===== src/rtl/morse_tx.sv =====
// Morse transmitter: takes one encoded character per valid/ready handshake
// and keys key_out with standard dot/dash/gap timing measured in clk50 cycles.
module morse_tx #(
  parameter int UNIT_CYCLES = 12_500_000
) (
  input  logic       clk50,
  input  logic       rst_n,
  input  logic       in_valid,
  output logic       in_ready,
  input  logic [2:0] in_len,
  input  logic [4:0] in_code,
  output logic       key_out,
  output logic       busy,
  output logic       char_done
);

  // Cycle counter width; a one-cycle unit still needs a 1-bit counter.
  localparam int CW = (UNIT_CYCLES > 1) ? $clog2(UNIT_CYCLES) : 1;
  localparam logic [CW-1:0] CYC_LAST = CW'(UNIT_CYCLES - 1);

  typedef enum logic [1:0] {IDLE, MARK, GAP, TAIL} state_t;

  state_t          state_reg, state_next;
  logic [CW-1:0]   cyc_reg, cyc_next;
  logic [1:0]      unit_reg, unit_next;
  logic [1:0]      last_unit_reg, last_unit_next;  // units in this state, minus one
  logic [2:0]      idx_reg, idx_next;
  logic [2:0]      len_reg, len_next;
  logic [4:0]      code_reg, code_next;
  logic            key_out_reg, in_ready_reg, busy_reg, char_done_reg;
  logic            accept, state_end;

  // Last unit index of a mark: dash lasts 3 units, dot lasts 1.
  function automatic logic [1:0] mark_last(input logic [4:0] code, input logic [2:0] idx);
    logic is_dash;
    case (idx)
      3'd0:    is_dash = code[0];
      3'd1:    is_dash = code[1];
      3'd2:    is_dash = code[2];
      3'd3:    is_dash = code[3];
      3'd4:    is_dash = code[4];
      default: is_dash = 1'b0;
    endcase
    return is_dash ? 2'd2 : 2'd0;
  endfunction

  // Next-state, counter and latched-character logic.
  always_comb begin
    state_next     = state_reg;
    cyc_next       = cyc_reg;
    unit_next      = unit_reg;
    last_unit_next = last_unit_reg;
    idx_next       = idx_reg;
    len_next       = len_reg;
    code_next      = code_reg;

    accept    = in_valid && in_ready_reg;
    state_end = (cyc_reg == CYC_LAST) && (unit_reg == last_unit_reg);

    case (state_reg)
      IDLE: begin
        cyc_next  = '0;
        unit_next = 2'd0;
        if (accept) begin
          code_next = in_code;
          len_next  = (in_len > 3'd5) ? 3'd5 : in_len;
          idx_next  = 3'd0;
          if (in_len == 3'd0) begin
            state_next     = TAIL;
            last_unit_next = 2'd3;
          end else begin
            state_next     = MARK;
            last_unit_next = mark_last(in_code, 3'd0);
          end
        end
      end
      default: begin
        if (cyc_reg == CYC_LAST) begin
          cyc_next  = '0;
          unit_next = unit_reg + 2'd1;
        end else begin
          cyc_next = cyc_reg + CW'(1);
        end
        // Every state entry restarts both counters so durations are exact.
        if (state_end) begin
          cyc_next  = '0;
          unit_next = 2'd0;
          case (state_reg)
            MARK: begin
              if (idx_reg == 3'(len_reg - 3'd1)) begin
                state_next     = TAIL;
                last_unit_next = 2'd2;
              end else begin
                state_next     = GAP;
                last_unit_next = 2'd0;
              end
            end
            GAP: begin
              idx_next       = 3'(idx_reg + 3'd1);
              state_next     = MARK;
              last_unit_next = mark_last(code_reg, 3'(idx_reg + 3'd1));
            end
            default: state_next = IDLE;
          endcase
        end
      end
    endcase
  end

  // State, counters and registered outputs decoded from the next state.
  always_ff @(posedge clk50) begin
    if (!rst_n) begin
      state_reg     <= IDLE;
      cyc_reg       <= '0;
      unit_reg      <= 2'd0;
      last_unit_reg <= 2'd0;
      idx_reg       <= 3'd0;
      len_reg       <= 3'd0;
      code_reg      <= 5'd0;
      key_out_reg   <= 1'b0;
      in_ready_reg  <= 1'b1;
      busy_reg      <= 1'b0;
      char_done_reg <= 1'b0;
    end else begin
      state_reg     <= state_next;
      cyc_reg       <= cyc_next;
      unit_reg      <= unit_next;
      last_unit_reg <= last_unit_next;
      idx_reg       <= idx_next;
      len_reg       <= len_next;
      code_reg      <= code_next;
      key_out_reg   <= (state_next == MARK);
      in_ready_reg  <= (state_next == IDLE);
      busy_reg      <= (state_next != IDLE);
      char_done_reg <= (state_next == TAIL) && (cyc_next == CYC_LAST) &&
                       (unit_next == last_unit_next);
    end
  end

  assign key_out   = key_out_reg;
  assign in_ready  = in_ready_reg;
  assign busy      = busy_reg;
  assign char_done = char_done_reg;

endmodule


===== config.mk =====
export PLATFORM = asap7
export DESIGN_NAME = morse_tx
export DESIGN_NICKNAME = d
export VERILOG_FILES = /design/src/rtl/morse_tx.sv
export SDC_FILE = /design/constraint.sdc
export NUM_CORES = 1
export LEC_CHECK = 0
export ABC_CLOCK_PERIOD_IN_PS = 370
export BUFFER_PORTS_ARGS = -buffer_cell BUFx2_ASAP7_75t_R
export CAP_MARGIN = 20
export CELL_PAD_IN_SITES_DETAIL_PLACEMENT = 1
export CELL_PAD_IN_SITES_GLOBAL_PLACEMENT = 1
export CORE_UTILIZATION = 44
export CORNER = TC
export CTS_BUF_LIST = BUFx16f_ASAP7_75t_R
export CTS_CLUSTER_SIZE = 16
export DETAILED_ROUTE_END_ITERATION = 8
export PLACE_DENSITY = 0.81
export SYNTH_ARGS = -nofsm -noshare
export SYNTH_HDL_FRONTEND = slang
export SYNTH_SLANG_ARGS = --single-unit

===== constraint.sdc =====
# times in ps, capacitances in fF
create_clock -name clk50 -period 370 [get_ports clk50]
set_input_delay 37 -clock clk50 [delete_from_list [all_inputs] [get_ports clk50]]
set_output_delay 37 -clock clk50 [all_outputs]
set_load 1 [all_outputs]

After elaboration in Yosys (flattened, before gate mapping)
Index checks and enable logic that the tools add are counted.
{ "totals": {"ff_bits": 45, "inputBits": 11, "output_inout_bits": 4, "elab_cells": 72} }
{ "classes": {"addsub": 4, "magnitude_cmp": 1, "n_eq_ne": 14, "mux": 29, "reduce_logical": 13} }
{ "ops": {"columns": ["op", "count"], "rows": [
  ["24-bit 2-to-1 mux", 3],
  ["24-bit equality test, second input constant", 2],
  ["2-bit 2-to-1 mux", 14],
  ["24-bit by 1-bit adder with 24-bit output, second input constant", 1],
  ["3-bit 2-to-1 mux", 5],
  ["2-bit one-hot mux with 2 select lines", 2],
  ["3-bit by 2-bit equality test with 1-bit output, second input constant", 2],
  ["3-bit zero test", 2],
  ["2-bit nonzero test", 3],
  ["1-bit one-hot mux with 5 select lines", 1],
  ["2-bit by 1-bit equality test with 1-bit output, second input constant", 2],
  ["2-bit equality test", 2],
  ["2-bit equality test, second input constant", 2],
  ["1-bit logical AND", 4],
  ["2-bit zero test", 2],
  ["1-bit 2-to-1 mux", 4],
  ["3-bit by 1-bit adder with 3-bit output, second input constant", 1],
  ["3-bit by 1-bit equality test with 1-bit output, second input constant", 1],
  ["3-bit equality test", 1],
  ["3-bit equality test, second input constant", 1],
  ["3-bit > comparator, second input constant", 1],
  ["3-bit AND reduction", 1],
  ["3-bit by 1-bit subtractor with 3-bit output, second input constant", 1],
  ["2-bit by 1-bit adder with 2-bit output, second input constant", 1],
  ["2 further kinds", 2]
]} }

Depth between registers and ports, before layout
Gate-level depths: netlist (run 1).
{ "depth": {"depth_word": 12, "mapped_depth": 9, "ltp_nobuf": 8} }

Least setup slack after synthesis (run 1)
Ideal clock, no wire load.
{ "synth_timing": {"kind": "register -> register", "start": "reg cyc_reg[1]", "end": "reg char_done_reg (netlist: char_done)", "setup_ps": 20.9, "t_arrival_ps": 404.9, "required_ps": 349.1, "slack_ps": -55.8, "path_stages_with_launch": 10, "path_buffers": 1, "synth_period_minus_slack_ps": 425.8, "cell_sequence": "DFFHQNx1 > OR5x1 > BUFx3 > OR4x1 > OR4x1 > OR3x1 > XNOR2x2 > AND4x1 > AND4x1 > AND5x1"} }
{ "synth_via": {"elab_chain_len": 7, "word_cells_on_any_way": 18, "classes_between": "1 x add/sub; 4 x eq/ne; 10 x mux; 3 x reduce/logical"} }
{ "synth_lines": {"columns": ["element", "line", "source"], "rows": [
  ["start, declared", "24", "logic [CW-1:0] cyc_reg, cyc_next;"],
  ["start signal, assigned", "126", "cyc_reg <= cyc_next;"],
  ["24-bit by 1-bit adder with 24-bit output / 24-bit equality test (equally long branches)", "82, 58, 78", null],
  ["24-bit 2-to-1 mux / 1-bit logical AND (equally long branches)", "78, 58", null],
  ["24-bit 2-to-1 mux / 2-bit 2-to-1 mux (equally long branches)", "85", "if (state_end) begin"],
  ["24-bit 2-to-1 mux / 2-bit 2-to-1 mux (equally long branches)", "60", "case (state_reg)"],
  ["24-bit equality test / 2-bit equality test (equally long branches)", "135", "char_done_reg <= (state_next == TAIL) && (cyc_next == CYC_LAST) &&"],
  ["1-bit logical AND", "135", null],
  ["1-bit logical AND (*)", "135", null],
  ["end signal, assigned", "135", null],
  ["end, declared", "30", "logic key_out_reg, in_ready_reg, busy_reg, char_done_reg;"]
]} }
Mark *: on every way between the ends. The rest lies on a longest branch, timed or not.
A chain may end at the register's enable or synchronous reset.

Final worst setup path (run 1)
{ "layout_timing": {"start": "reg cyc_reg[4]", "end": "reg char_done_reg (netlist: char_done)"} }
Same word-level chain as after synthesis.

==> impl_metrics.prom, run 1 <==
# TYPE chip_impl_metric gauge
chip_impl_info{name="status",value="complete, but fails checks"} 1
chip_impl_info{name="failing_checks",value="setup timing"} 1
chip_impl_metric{name="antenna-diode-count",unit=""} 0
chip_impl_metric{name="avgViaCountPerCell",unit=""} 6.56
chip_impl_metric{name="synth_seq_cells",unit=""} 45
chip_impl_metric{name="tritoncts.num_buffers",unit=""} 5
chip_impl_info{name="critical_path.slowest_cell",value="OR5x1"} 1
chip_impl_metric{name="post-dp-hpwl",unit="µm"} 536
chip_impl_metric{name="setup_ws",unit="ps"} -7.72
chip_impl_metric{name="worst-endpoint-required",unit="ps"} 397
chip_impl_metric{name="layout-drive-gt1-share",unit="%"} 40.0
chip_impl_metric{name="fmax",unit="MHz"} 2650
chip_impl_metric{name="cts.hold.buffers_added",unit=""} 0
chip_impl_metric{name="wl_per_cell",unit="µm"} 1.78
chip_impl_metric{name="multi_input_area",unit="µm²"} 19.9
chip_impl_info{name="tritoncts",value="built"} 1
chip_impl_metric{name="finalCritPeriodShare",unit="%"} 102
chip_impl_metric{name="ys_seq_area_share",unit="%"} 37.4
chip_impl_metric{name="slew_headroom",unit="%"} 74.3
chip_impl_metric{name="grt_use_total",unit="%"} 7.53
chip_impl_metric{name="cts_htree_levels",unit=""} 2
chip_impl_metric{name="post_cts_sizing_count",unit=""} 0
chip_impl_metric{name="grt_start_max_net_pins",unit=""} 18
chip_impl_metric{name="fillCellCount",unit=""} 556
chip_impl_metric{name="critical_path_arrival",unit="ps"} 405
chip_impl_metric{name="area_delta_synth_final",unit="%"} 21.1
chip_impl_metric{name="p_per_area",unit="nW/µm²"} 8840
chip_impl_metric{name="fin_worst_skew",unit="ps"} 2.74
chip_impl_metric{name="dieArea",unit="µm²"} 120
chip_impl_metric{name="synth_area_per_cell",unit="µm²"} 0.125
chip_impl_info{name="startpoint_type",value="flip-flop"} 1
chip_impl_metric{name="portBuffers",unit=""} 14
chip_impl_metric{name="worst_path_largest_cell_delay",unit="ps"} 53
chip_impl_metric{name="p_leak",unit="nW"} 43.3
chip_impl_metric{name="synth.lib_cells_used.distinct",unit=""} 26
chip_impl_metric{name="worst_setup_hold_path_clk_slew",unit="ps"} 11
chip_impl_metric{name="worst-path-buf-inv",unit=""} 0
chip_impl_metric{name="setup-violations-final",unit=""} 1
chip_impl_metric{name="slew_at_the_pin_closest_to_its_max_slew_limit",unit="ps"} 82.3
chip_impl_metric{name="clock-sinks",unit=""} 45
chip_impl_metric{name="core_area",unit="µm²"} 76.5
chip_impl_metric{name="finalHoldViolations",unit=""} 0
chip_impl_info{name="end_kind",value="flip-flop"} 1
chip_impl_metric{name="postSynthCellCount",unit=""} 282
chip_impl_metric{name="routed_wl",unit="µm"} 703
chip_impl_metric{name="synthArstFlopShare",unit="%"} 0
chip_impl_metric{name="syn-num-nets",unit=""} 293
chip_impl_metric{name="cap_viol_max_count",unit=""} 0
chip_impl_metric{name="final_util",unit="%"} 55.5
chip_impl_info{name="ys.flop_type",value="DFFHQNx1"} 1
chip_impl_info{name="crit_chain",value="OR5x1 -> OR4x1 -> OR4x1 -> OR3x1 -> XNOR2x2 -> AND4x1 -> AND4x1 -> AND5x1"} 1
chip_impl_metric{name="post-route-drc-count",unit=""} 0
chip_impl_metric{name="die_width",unit="µm"} 10.9
chip_impl_metric{name="synth.cell_area",unit="µm²"} 35.1
chip_impl_metric{name="hold_depth",unit=""} 2
chip_impl_metric{name="fin_area",unit="µm²"} 42.5
chip_impl_metric{name="timing.final.max_slew_violations",unit=""} 0
chip_impl_metric{name="setup_tns",unit="ps"} -7.72
chip_impl_metric{name="worst_ir_drop_vdd",unit="µV"} 2560
chip_impl_metric{name="postPlaceCellArea",unit="µm²"} 40.3
chip_impl_metric{name="dpl_worst_slack",unit="ps"} -16.3
chip_impl_metric{name="timing.critical_path.fanout_max",unit=""} 4
chip_impl_metric{name="cts.path.max_buffers",unit=""} 2
chip_impl_metric{name="first_pass_grt_wire_length",unit="µm"} 1190
chip_impl_metric{name="first_iter_violations",unit=""} 37
chip_impl_metric{name="totalPowerFinal",unit="mW"} 0.376
chip_impl_metric{name="worstSetupPathDepth",unit=""} 8
chip_impl_metric{name="r2r.worst_path.cells",unit=""} 8
chip_impl_metric{name="finalCriticalPeriod",unit="ps"} 378
chip_impl_metric{name="drtPass1Iterations",unit=""} 4
chip_impl_metric{name="synth.yosys.warnings",unit=""} 1
chip_impl_metric{name="grt_overflow",unit=""} 0
chip_impl_metric{name="detailroute.via_count",unit=""} 2586
chip_impl_metric{name="insertion_delay",unit="ps"} 40
chip_impl_info{name="holdCritPathClass",value="input pin to flip-flop"} 1
chip_impl_metric{name="globalplace.congestion",unit=""} 0.559
chip_impl_metric{name="drt.antenna.violating_nets",unit=""} 0
chip_impl_info{name="crit_family",value="simple AND/OR/NAND/NOR gates"} 1
chip_impl_metric{name="number_of_flip_flops_under_the_largest_register_name",unit=""} 24
chip_impl_metric{name="num-nets-final",unit=""} 340
chip_impl_metric{name="first_global_vias",unit=""} 2595
chip_impl_info{name="grt_setup_unrepaired",value="true"} 1
chip_impl_metric{name="io_pins",unit=""} 15
chip_impl_metric{name="regArea",unit="µm²"} 13.1
chip_impl_info{name="crit_type",value="flip-flop to flip-flop"} 1
chip_impl_metric{name="floorplan.initialDensity",unit="%"} 45.9
chip_impl_metric{name="floorplan.rows",unit=""} 32
chip_impl_info{name="cts.root.buffer_cell",value="BUFx16f"} 1
chip_impl_metric{name="die_h",unit="µm"} 10.9
## path summary, 6_finish.rpt
check,startpoint,endpoint,slack (ps)
setup / recovery,cyc_reg[4]$_SDFF_PN0_,char_done$_SDFF_PN0_,-8
hold / removal,rst_n,cyc_reg[0]$_SDFF_PN0_,19
setup reg to reg,cyc_reg[4]$_SDFF_PN0_,char_done$_SDFF_PN0_,-8
hold reg to reg,cyc_reg[21]$_SDFF_PN0_,cyc_reg[21]$_SDFF_PN0_,68
## per-layer routing
metal / up-vias / track usage, % / routed length [µm] / share of wire [%]
M6: 0 / 0 / 0 / 0
M3: 99 / 15.7 / 360 / 51
M5: 0 / 1.79 / 16 / 2.3
M7: - / 0 / 0 / 0
M1: 1059 / - / - / -
M4: 18 / 1.53 / 40 / 5.7
M2: 1410 / 17.3 / 286 / 41
## cells in the final DEF (no fill, tap or decap), drive strengths merged, types with 11 or more instances in the layout
master	count
NAND2	22
OR2	11
INV	32
BUF	56
OR3	12
DFFHQN	45
NOR2	15
AND2	25
AND3	29
OA211	12
## area by class of cell
class                   count  share of cell area, %
clock buffers               6                   4.53
clock inverters             2                  0.412
inverters                  30                   3.09
multi-input cells         197                   46.9
flip-flops and latches     45                   30.9
well taps                  64                   4.39
repair buffers             50                   9.81
## per-stage QoR
stage | instances | hold slack, ps
floorplan | 282 | 56.4
CTS | 394 | 18.3
finish | 394 | 18.9
global placement | 385 | 62.4
global route | 394 | 17.8
detailed placement | 385 | 62.7
## worst reg2reg max path, stage by stage (launching register included)
cell and delay, ps:
DFFHQNx1 51, OR5x1 53, OR4x1 43, OR4x1 47
OR3x1 38, XNOR2x2 33, AND4x1 31, AND4x1 31
AND5x1 39
## cell families after synthesis
logic type / count (synthesis) / share of synthesized area [%]
AOI/OAI and AO/OA: 38 / 11.8
and+or+nand+nor: 140 / 36.5
adders and majority gates: 3 / 1.12
DFF: 45 / 37.4
buffers and inverters: 40 / 5.86
xor gates and xnor gates: 16 / 7.31
## where the power goes
group	internal, mW	total (mW)	leakage (nW)	switching [mW]
logic	0.0220	0.0434	30.1	0.0214
clock network	0.115	0.175	3.27	0.0608
registers	0.154	0.157	9.93	0.00317
## cells in the mapped netlist, drive strengths merged (5+ instances only)
| cell type | instances | share of area [%] |
|---|---|---|
| BUF | 10 | 2.1 |
| AND4 | 9 | 2.6 |
| AND2 | 25 | 6.2 |
| OR4 | 7 | 2.0 |
| OA21 | 7 | 2.0 |
| NOR2 | 15 | 3.7 |
| XOR2 | 7 | 3.2 |
| INV | 30 | 3.7 |
| OR2 | 11 | 2.7 |
| OR3 | 12 | 3.0 |
| DFFHQN | 45 | 37 |
| OA211 | 12 | 4.0 |
| AND3 | 29 | 7.2 |
| AND5 | 5 | 1.7 |
| NAND2 | 22 | 5.5 |
| AO21 | 8 | 2.0 |
| XNOR2 | 9 | 4.1 |
## what timing repair did
action | CTS | global route
setup endpoints to repair | 3 | 2
pin swaps | 3 | 0
setup buffers | 1 | 0
hold endpoints to repair | 0 | 0
No activity file was read; power rests on OpenSTA's default activity.
==> run 2, diff against run 1 <==
CELL_PAD_IN_SITES_GLOBAL_PLACEMENT = 2   (was 1)
CORE_UTILIZATION = 36   (was 44)
PLACE_DENSITY = 0.8   (was 0.81)
==> run 2 against run 1 <==
The flow still finishes with violations (setup timing). Die area increased by 18%. Clock-buffer cell count decreased by 1. Total power decreased by 7.5%. Register-to-register slack improved by 2 ps. Clock skew increased by 0.98 ps. Combinational power about the same. Critical endpoint unchanged.
==> impl_metrics.prom, run 2 (synthesis gave the netlist of run 1 again) <==
# TYPE chip_impl_metric gauge
chip_impl_metric{name="finalCriticalPeriod",unit="ps"} 376
chip_impl_metric{name="fmax",unit="MHz"} 2660
chip_impl_metric{name="clock-sinks",unit=""} 45
chip_impl_metric{name="area_delta_synth_final",unit="%"} 20.0
chip_impl_info{name="crit-reg2reg-launch",value="cyc_reg[0]$_SDFF_PN0_"} 1
chip_impl_metric{name="dieArea",unit="µm²"} 141
chip_impl_metric{name="slew_headroom",unit="%"} 72.6
chip_impl_info{name="startpoint_type",value="flip-flop"} 1
chip_impl_metric{name="critical_path_arrival",unit="ps"} 403
chip_impl_metric{name="numPlacedInstances",unit=""} 390
chip_impl_metric{name="number_of_flip_flops_under_the_largest_register_name",unit=""} 24
chip_impl_metric{name="slew_at_the_pin_closest_to_its_max_slew_limit",unit="ps"} 87.8
chip_impl_metric{name="setup_ws",unit="ps"} -6.04
chip_impl_metric{name="post_layout_nonfiller_instances",unit=""} 398
chip_impl_info{name="crit_type",value="flip-flop to flip-flop"} 1
chip_impl_metric{name="setup-violations-final",unit=""} 1
chip_impl_metric{name="cts_htree_levels",unit=""} 2
chip_impl_metric{name="core_area",unit="µm²"} 95.5
chip_impl_info{name="holdCritPathClass",value="input pin to flip-flop"} 1
chip_impl_metric{name="fin_area",unit="µm²"} 42.1
chip_impl_metric{name="share_seq_of_total_power",unit="%"} 45.1
chip_impl_metric{name="first_global_vias",unit=""} 2556
chip_impl_metric{name="finalCritPeriodShare",unit="%"} 102
chip_impl_info{name="layout.cells.most_common",value="DFFHQNx1"} 1
chip_impl_metric{name="avgViaCountPerCell",unit=""} 6.28
chip_impl_metric{name="die_width",unit="µm"} 11.9
chip_impl_metric{name="layout-drive-gt1-share",unit="%"} 39.3
chip_impl_metric{name="worst_setup_hold_path_clk_slew",unit="ps"} 11
chip_impl_metric{name="fin_worst_skew",unit="ps"} 3.73
chip_impl_metric{name="first_iter_violations",unit=""} 61
chip_impl_metric{name="io_pins",unit=""} 15
chip_impl_metric{name="num-nets-final",unit=""} 338
chip_impl_metric{name="tritoncts.num_buffers",unit=""} 5
chip_impl_info{name="cts.root.buffer_cell",value="BUFx16f"} 1
chip_impl_info{name="end_kind",value="flip-flop"} 1
chip_impl_metric{name="floorplan.rows",unit=""} 36
chip_impl_metric{name="drtPass1Iterations",unit=""} 3
chip_impl_metric{name="power.clock.fraction",unit="%"} 42.3
chip_impl_metric{name="finalHoldWorstSlack",unit="ps"} 29.4
chip_impl_metric{name="p_leak",unit="nW"} 42.3
chip_impl_metric{name="switching_power",unit="mW"} 0.0776
chip_impl_metric{name="drt.antenna.violating_nets",unit=""} 0
chip_impl_metric{name="grt_use_total",unit="%"} 6.41
chip_impl_metric{name="worst_ir_drop_vdd",unit="µV"} 2130
chip_impl_metric{name="detailroute.via_count",unit=""} 2498
chip_impl_metric{name="hold_depth",unit=""} 2
chip_impl_metric{name="globalplace.congestion",unit=""} 0.540
chip_impl_metric{name="post-dp-hpwl",unit="µm"} 538
chip_impl_metric{name="power_report.internal_total",unit="mW"} 0.270
chip_impl_metric{name="power.share.combinational",unit="%"} 12.6
chip_impl_metric{name="grt_start_max_net_pins",unit=""} 19
chip_impl_metric{name="multi_input_area",unit="µm²"} 19.9
chip_impl_metric{name="p_sw_share",unit="%"} 22.3
chip_impl_metric{name="post-route-drc-count",unit=""} 0
chip_impl_metric{name="grt_overflow",unit=""} 0
chip_impl_metric{name="regArea",unit="µm²"} 13.1
chip_impl_metric{name="antenna-diode-count",unit=""} 0
chip_impl_info{name="failing_checks",value="setup timing"} 1
chip_impl_metric{name="timing.critical_path.fanout_max",unit=""} 4
chip_impl_metric{name="regToRegSetupSlack",unit="ps"} -6
chip_impl_metric{name="r2r.worst_path.cells",unit=""} 8
chip_impl_metric{name="die_h",unit="µm"} 11.9
chip_impl_metric{name="portBuffers",unit=""} 14
chip_impl_metric{name="worst-endpoint-required",unit="ps"} 397
chip_impl_metric{name="first_pass_grt_wire_length",unit="µm"} 1150
chip_impl_info{name="tritoncts",value="built"} 1
chip_impl_info{name="hold_start",value="in_code[2]"} 1
chip_impl_metric{name="postPlaceCellArea",unit="µm²"} 40.3
chip_impl_metric{name="insertion_delay",unit="ps"} 42
chip_impl_metric{name="cap_viol_max_count",unit=""} 0
chip_impl_info{name="status",value="complete, but fails checks"} 1
chip_impl_info{name="timing.hold.worst_endpoint",value="code_reg[2]$_SDFFE_PN0P_"} 1
chip_impl_info{name="grt_setup_unrepaired",value="true"} 1
chip_impl_info{name="final_cell_mix",value="45 x DFFHQNx1, 34 x BUFx3, 30 x INVx1"} 1
chip_impl_metric{name="cts.path.max_buffers",unit=""} 2
chip_impl_metric{name="cts.hold.buffers_added",unit=""} 0
chip_impl_metric{name="finalHoldViolations",unit=""} 0
chip_impl_metric{name="fillCellCount",unit=""} 641
chip_impl_metric{name="wl_per_cell",unit="µm"} 1.72
chip_impl_metric{name="p_per_area",unit="nW/µm²"} 8240
chip_impl_metric{name="floorplan.initialDensity",unit="%"} 36.8
chip_impl_metric{name="routed_wl",unit="µm"} 683
chip_impl_metric{name="timing.final.max_slew_violations",unit=""} 0
chip_impl_info{name="rr_endpoint",value="char_done$_SDFF_PN0_"} 1
[run 2: changes by cell type in the layout (fill, tap and decap cells not counted), sizes merged]
cell	previous run	this run
BUF	56	53
INV	32	31
[run 2: what timing repair did]
item,in CTS,in global routing
pin swaps,4,0
setup endpoints to repair,3,2
setup buffers,2,0
resized for setup,0,0
[run 2: layout make-up]
type / count / area share (%)
inverter: 30 / 3.12
clock inverter: 1 / 0.138
tap: 72 / 4.98
timing repair buffer: 48 / 9.48
sequential: 45 / 31.2
multi-input combinational: 197 / 47.3
clock buffer: 5 / 3.81
[run 2: how the worst max path moves through the flow]
stage                                     start                   end  slack (ps)  cells past startpoint
after floorplan           cyc_reg[1]$_SDFF_PN0_  char_done$_SDFF_PN0_         -55                      9
after global placement    cyc_reg[4]$_SDFF_PN0_  char_done$_SDFF_PN0_          -8                      8
after detailed placement  cyc_reg[4]$_SDFF_PN0_  char_done$_SDFF_PN0_         -13                      8
after CTS                 cyc_reg[0]$_SDFF_PN0_  char_done$_SDFF_PN0_          -4                      8
after global routing      cyc_reg[3]$_SDFF_PN0_  char_done$_SDFF_PN0_         -13                      8
final                     cyc_reg[0]$_SDFF_PN0_  char_done$_SDFF_PN0_          -6                      8
[run 2: through the flow]
| step | power (mW) | setup slack [ps] | setup TNS, ps | utilization, % |
|---|---|---|---|---|
| final | 0.347 | -6.04 | -6.04 | 44.1 |
| after global routing | 0.356 | -12.7 | -15.2 | 44.1 |
| after CTS | 0.350 | -4.17 | -4.17 | 44.1 |
| after detailed placement | 0.204 | -12.5 | -20.5 | 42.2 |
| after global placement | 0.204 | -8.14 | -9.61 | 42.2 |
| after floorplan | 0.194 | -55.3 | -70.4 | - |
[run 2: power by group through the flow]
stage | clock network [mW] | logic (mW) | registers (mW)
CTS | 0.149 | 0.0442 | 0.157
global route | 0.152 | 0.0462 | 0.157
detailed placement | 0 | 0.0435 | 0.160
global placement | 0 | 0.0436 | 0.160
floorplan | 0 | 0.0342 | 0.160
finish | 0.147 | 0.0437 | 0.157
[run 2: metal layers]
metal  GRT usage, %  up-vias  wire (µm)
M1                -     1053          -
M4             1.45       19         22
M5             1.66        0         17
M7                0        -          0
M6                0        0          0
M3             13.8       59        345
M2             14.0     1367        298
[run 2: critical path, cell delays in order (launching register included)]
cell	delay (ps)
DFFHQNx1	51
OR5x1	54
OR4x1	42
OR4x1	46
OR3x1	37
XNOR2x2	33
AND4x1	29
AND4x1	30
AND5x1	38
==> run 3, diff against run 2 <==
PLACE_DENSITY = not set   (was 0.8)
PLACE_DENSITY_LB_ADDON = 0.2   (was not set)
==> run 3 against run 2 <==
The flow still finishes with violations (setup timing). Cell count grew 0.50%. Worst hold slack better by 0.44 ps. Critical path depth unchanged. Clock power is 18% higher. Critical endpoint unchanged.
==> impl_metrics.prom, run 3 (synthesis gave the netlist of run 1 again) <==
# TYPE chip_impl_metric gauge
chip_impl_metric{name="p_per_area",unit="nW/µm²"} 8780
chip_impl_metric{name="setup_ws",unit="ps"} -2.91
chip_impl_metric{name="layout-drive-gt1-share",unit="%"} 39.6
chip_impl_metric{name="cap_viol_max_count",unit=""} 0
chip_impl_metric{name="portBuffers",unit=""} 14
chip_impl_metric{name="post_cts_sizing_count",unit=""} 0
chip_impl_metric{name="num-nets-final",unit=""} 338
chip_impl_metric{name="worst-endpoint-required",unit="ps"} 398
chip_impl_info{name="layout.cells.most_common",value="DFFHQNx1"} 1
chip_impl_info{name="startpoint_type",value="flip-flop"} 1
chip_impl_metric{name="post-dp-hpwl",unit="µm"} 567
chip_impl_info{name="crit_start",value="cyc_reg[4]$_SDFF_PN0_"} 1
chip_impl_metric{name="timing.final.max_slew_violations",unit=""} 0
chip_impl_metric{name="floorplan.initialDensity",unit="%"} 36.8
chip_impl_info{name="status",value="complete, but fails checks"} 1
chip_impl_info{name="grt_setup_unrepaired",value="true"} 1
chip_impl_metric{name="wirelength_m2",unit="µm"} 329
chip_impl_metric{name="worst_ir_drop_vdd",unit="µV"} 2820
chip_impl_metric{name="cts_htree_levels",unit=""} 2
chip_impl_metric{name="setup_tns",unit="ps"} -2.91
chip_impl_metric{name="tritoncts.num_buffers",unit=""} 5
chip_impl_metric{name="avgViaCountPerCell",unit=""} 6.25
chip_impl_metric{name="p_leak",unit="nW"} 42.9
chip_impl_metric{name="p_sw_share",unit="%"} 22.6
chip_impl_info{name="grt-busiest-layer",value="M2"} 1
chip_impl_metric{name="m4_global_route_usage",unit="%"} 1.45
chip_impl_metric{name="post-route-drc-count",unit=""} 0
chip_impl_info{name="final_cell_mix",value="45 x DFFHQNx1, 34 x BUFx3, 30 x INVx1"} 1
chip_impl_metric{name="finalHoldWorstSlack",unit="ps"} 29.8
chip_impl_metric{name="detailroute.via_count",unit=""} 2500
chip_impl_metric{name="share_seq_of_total_power",unit="%"} 42.0
chip_impl_metric{name="finalHoldViolations",unit=""} 0
chip_impl_metric{name="drt.antenna.violating_nets",unit=""} 0
chip_impl_metric{name="floorplan.rows",unit=""} 36
chip_impl_info{name="cts.root.buffer_cell",value="BUFx16f"} 1
chip_impl_metric{name="finalCritPeriodShare",unit="%"} 101
chip_impl_info{name="tritoncts",value="built"} 1
chip_impl_metric{name="power_report.internal_total",unit="mW"} 0.289
chip_impl_metric{name="dieArea",unit="µm²"} 141
chip_impl_metric{name="regToRegSetupSlack",unit="ps"} -3
chip_impl_metric{name="drtPass1Iterations",unit=""} 3
chip_impl_metric{name="m3_wirelength",unit="µm"} 350
chip_impl_metric{name="first_iter_violations",unit=""} 73
chip_impl_metric{name="timing.critical_path.fanout_max",unit=""} 4
chip_impl_metric{name="power.clock.fraction",unit="%"} 46.4
chip_impl_metric{name="slew_headroom",unit="%"} 72.2
chip_impl_info{name="end_kind",value="flip-flop"} 1
chip_impl_metric{name="worst_setup_hold_path_clk_slew",unit="ps"} 11
chip_impl_info{name="crit_type",value="flip-flop to flip-flop"} 1
chip_impl_metric{name="switching_power",unit="mW"} 0.0845
chip_impl_metric{name="insertion_delay",unit="ps"} 42
chip_impl_metric{name="grt_use_total",unit="%"} 6.69
chip_impl_metric{name="grtUsagem2",unit="%"} 15.6
chip_impl_metric{name="critical_path_arrival",unit="ps"} 401
chip_impl_metric{name="r2r.worst_path.cells",unit=""} 8
chip_impl_metric{name="first_global_vias",unit=""} 2537
chip_impl_metric{name="globalplace.congestion",unit=""} 0.529
chip_impl_metric{name="clock-sinks",unit=""} 45
chip_impl_metric{name="postPlaceCellArea",unit="µm²"} 40.4
chip_impl_metric{name="fin_worst_skew",unit="ps"} 3.20
chip_impl_metric{name="antenna-diode-count",unit=""} 0
chip_impl_metric{name="cts.path.max_buffers",unit=""} 2
chip_impl_metric{name="finalCriticalPeriod",unit="ps"} 373
chip_impl_metric{name="cts.hold.buffers_added",unit=""} 0
chip_impl_info{name="crit-reg2reg-launch",value="cyc_reg[4]$_SDFF_PN0_"} 1
chip_impl_metric{name="setup-violations-final",unit=""} 1
chip_impl_metric{name="power.share.combinational",unit="%"} 11.6
chip_impl_metric{name="routed_wl",unit="µm"} 720
chip_impl_info{name="holdCritPathClass",value="input pin to flip-flop"} 1
chip_impl_info{name="failing_checks",value="setup timing"} 1
chip_impl_metric{name="fmax",unit="MHz"} 2680
chip_impl_metric{name="grt_overflow",unit=""} 0
chip_impl_info{name="rr_endpoint",value="char_done$_SDFF_PN0_"} 1
chip_impl_metric{name="first_pass_grt_wire_length",unit="µm"} 1200
chip_impl_metric{name="slew_at_the_pin_closest_to_its_max_slew_limit",unit="ps"} 89.1
chip_impl_metric{name="grt_start_max_net_pins",unit=""} 19
chip_impl_metric{name="fin_area",unit="µm²"} 42.5
chip_impl_metric{name="m3_usage",unit="%"} 13.6
chip_impl_metric{name="fillCellCount",unit=""} 626
chip_impl_metric{name="wl_per_cell",unit="µm"} 1.80
chip_impl_metric{name="number_of_flip_flops_under_the_largest_register_name",unit=""} 24
chip_impl_metric{name="core_area",unit="µm²"} 95.5
chip_impl_metric{name="die_h",unit="µm"} 11.9
chip_impl_metric{name="area_delta_synth_final",unit="%"} 21.1
chip_impl_metric{name="die_width",unit="µm"} 11.9
chip_impl_metric{name="total_length_of_routed_m4_wires",unit="µm"} 22
chip_impl_metric{name="io_pins",unit=""} 15
chip_impl_info{name="critical_path.endpoint",value="char_done$_SDFF_PN0_"} 1
run 3: cell count changes in the layout (fill, tap and decap cells not counted), sizes merged:
cell / change
INV: +1
BUF: +1
run 3: per-layer routing:
metal | part of all wire, % | vias up
M3 | 49 | 53
M5 | 2.2 | 0
M4 | 3.1 | 15
M1 | - | 1055
M6 | 0 | 0
M2 | 46 | 1377
M7 | 0 | -
run 3: through the flow:
| step | cells | total power, mW | util [%] | setup WS [ps] |
|---|---|---|---|---|
| floorplan | 282 | 0.194 | - | -55.3 |
| global placement | 391 | 0.204 | 42.3 | -9.92 |
| detailed placement | 391 | 0.204 | 42.3 | -14.3 |
| CTS | 400 | 0.375 | 44.5 | -4.43 |
| global route | 400 | 0.382 | 44.5 | -17.0 |
| finish | 400 | 0.373 | 44.5 | -2.91 |
run 3: what timing repair did:
action	CTS	global route
endpoints found under the setup margin	2	2
pin swaps	3	0
setup buffers	1	0
run 3: worst min path at each step:
stage,from,endpoint,slack [ps],depth (start not counted)
after floorplan,in_code[0],code_reg[0]$_SDFFE_PN0P_,56,1
after global placement,cyc_reg[21]$_SDFF_PN0_,cyc_reg[21]$_SDFF_PN0_,68,2
after detailed placement,cyc_reg[21]$_SDFF_PN0_,cyc_reg[21]$_SDFF_PN0_,68,2
after CTS,in_code[2],code_reg[2]$_SDFFE_PN0P_,29,2
after global routing,in_code[2],code_reg[2]$_SDFFE_PN0P_,29,2
final,in_code[2],code_reg[2]$_SDFFE_PN0P_,30,2
run 3: cell type report:
cell class	instances	area [µm²]	share of cell area (%)
clock buffer	6	1.92	4.53
clock inverter	2	0.131	0.309
inverter	30	1.31	3.09
multi-input combinational	197	19.9	46.9
sequential	45	13.1	30.9
tap	72	2.10	4.94
timing repair buffer	48	3.99	9.40
run 3: power by group through the flow:
stage	Sequential (mW)	Clock [mW]	Combinational (mW)
finish	0.157	0.173	0.0433
global route	0.157	0.179	0.0460
CTS	0.157	0.175	0.0438
detailed placement	0.161	0	0.0435
global placement	0.160	0	0.0436
floorplan	0.160	0	0.0342
run 3: critical path: stages, from the launching register on:
cell and delay [ps]:
DFFHQNx1 51, OR5x1 53, OR4x1 43, OR4x1 45
OR3x1 37, XNOR2x2 32, AND4x1 30, AND4x1 30
AND5x1 38
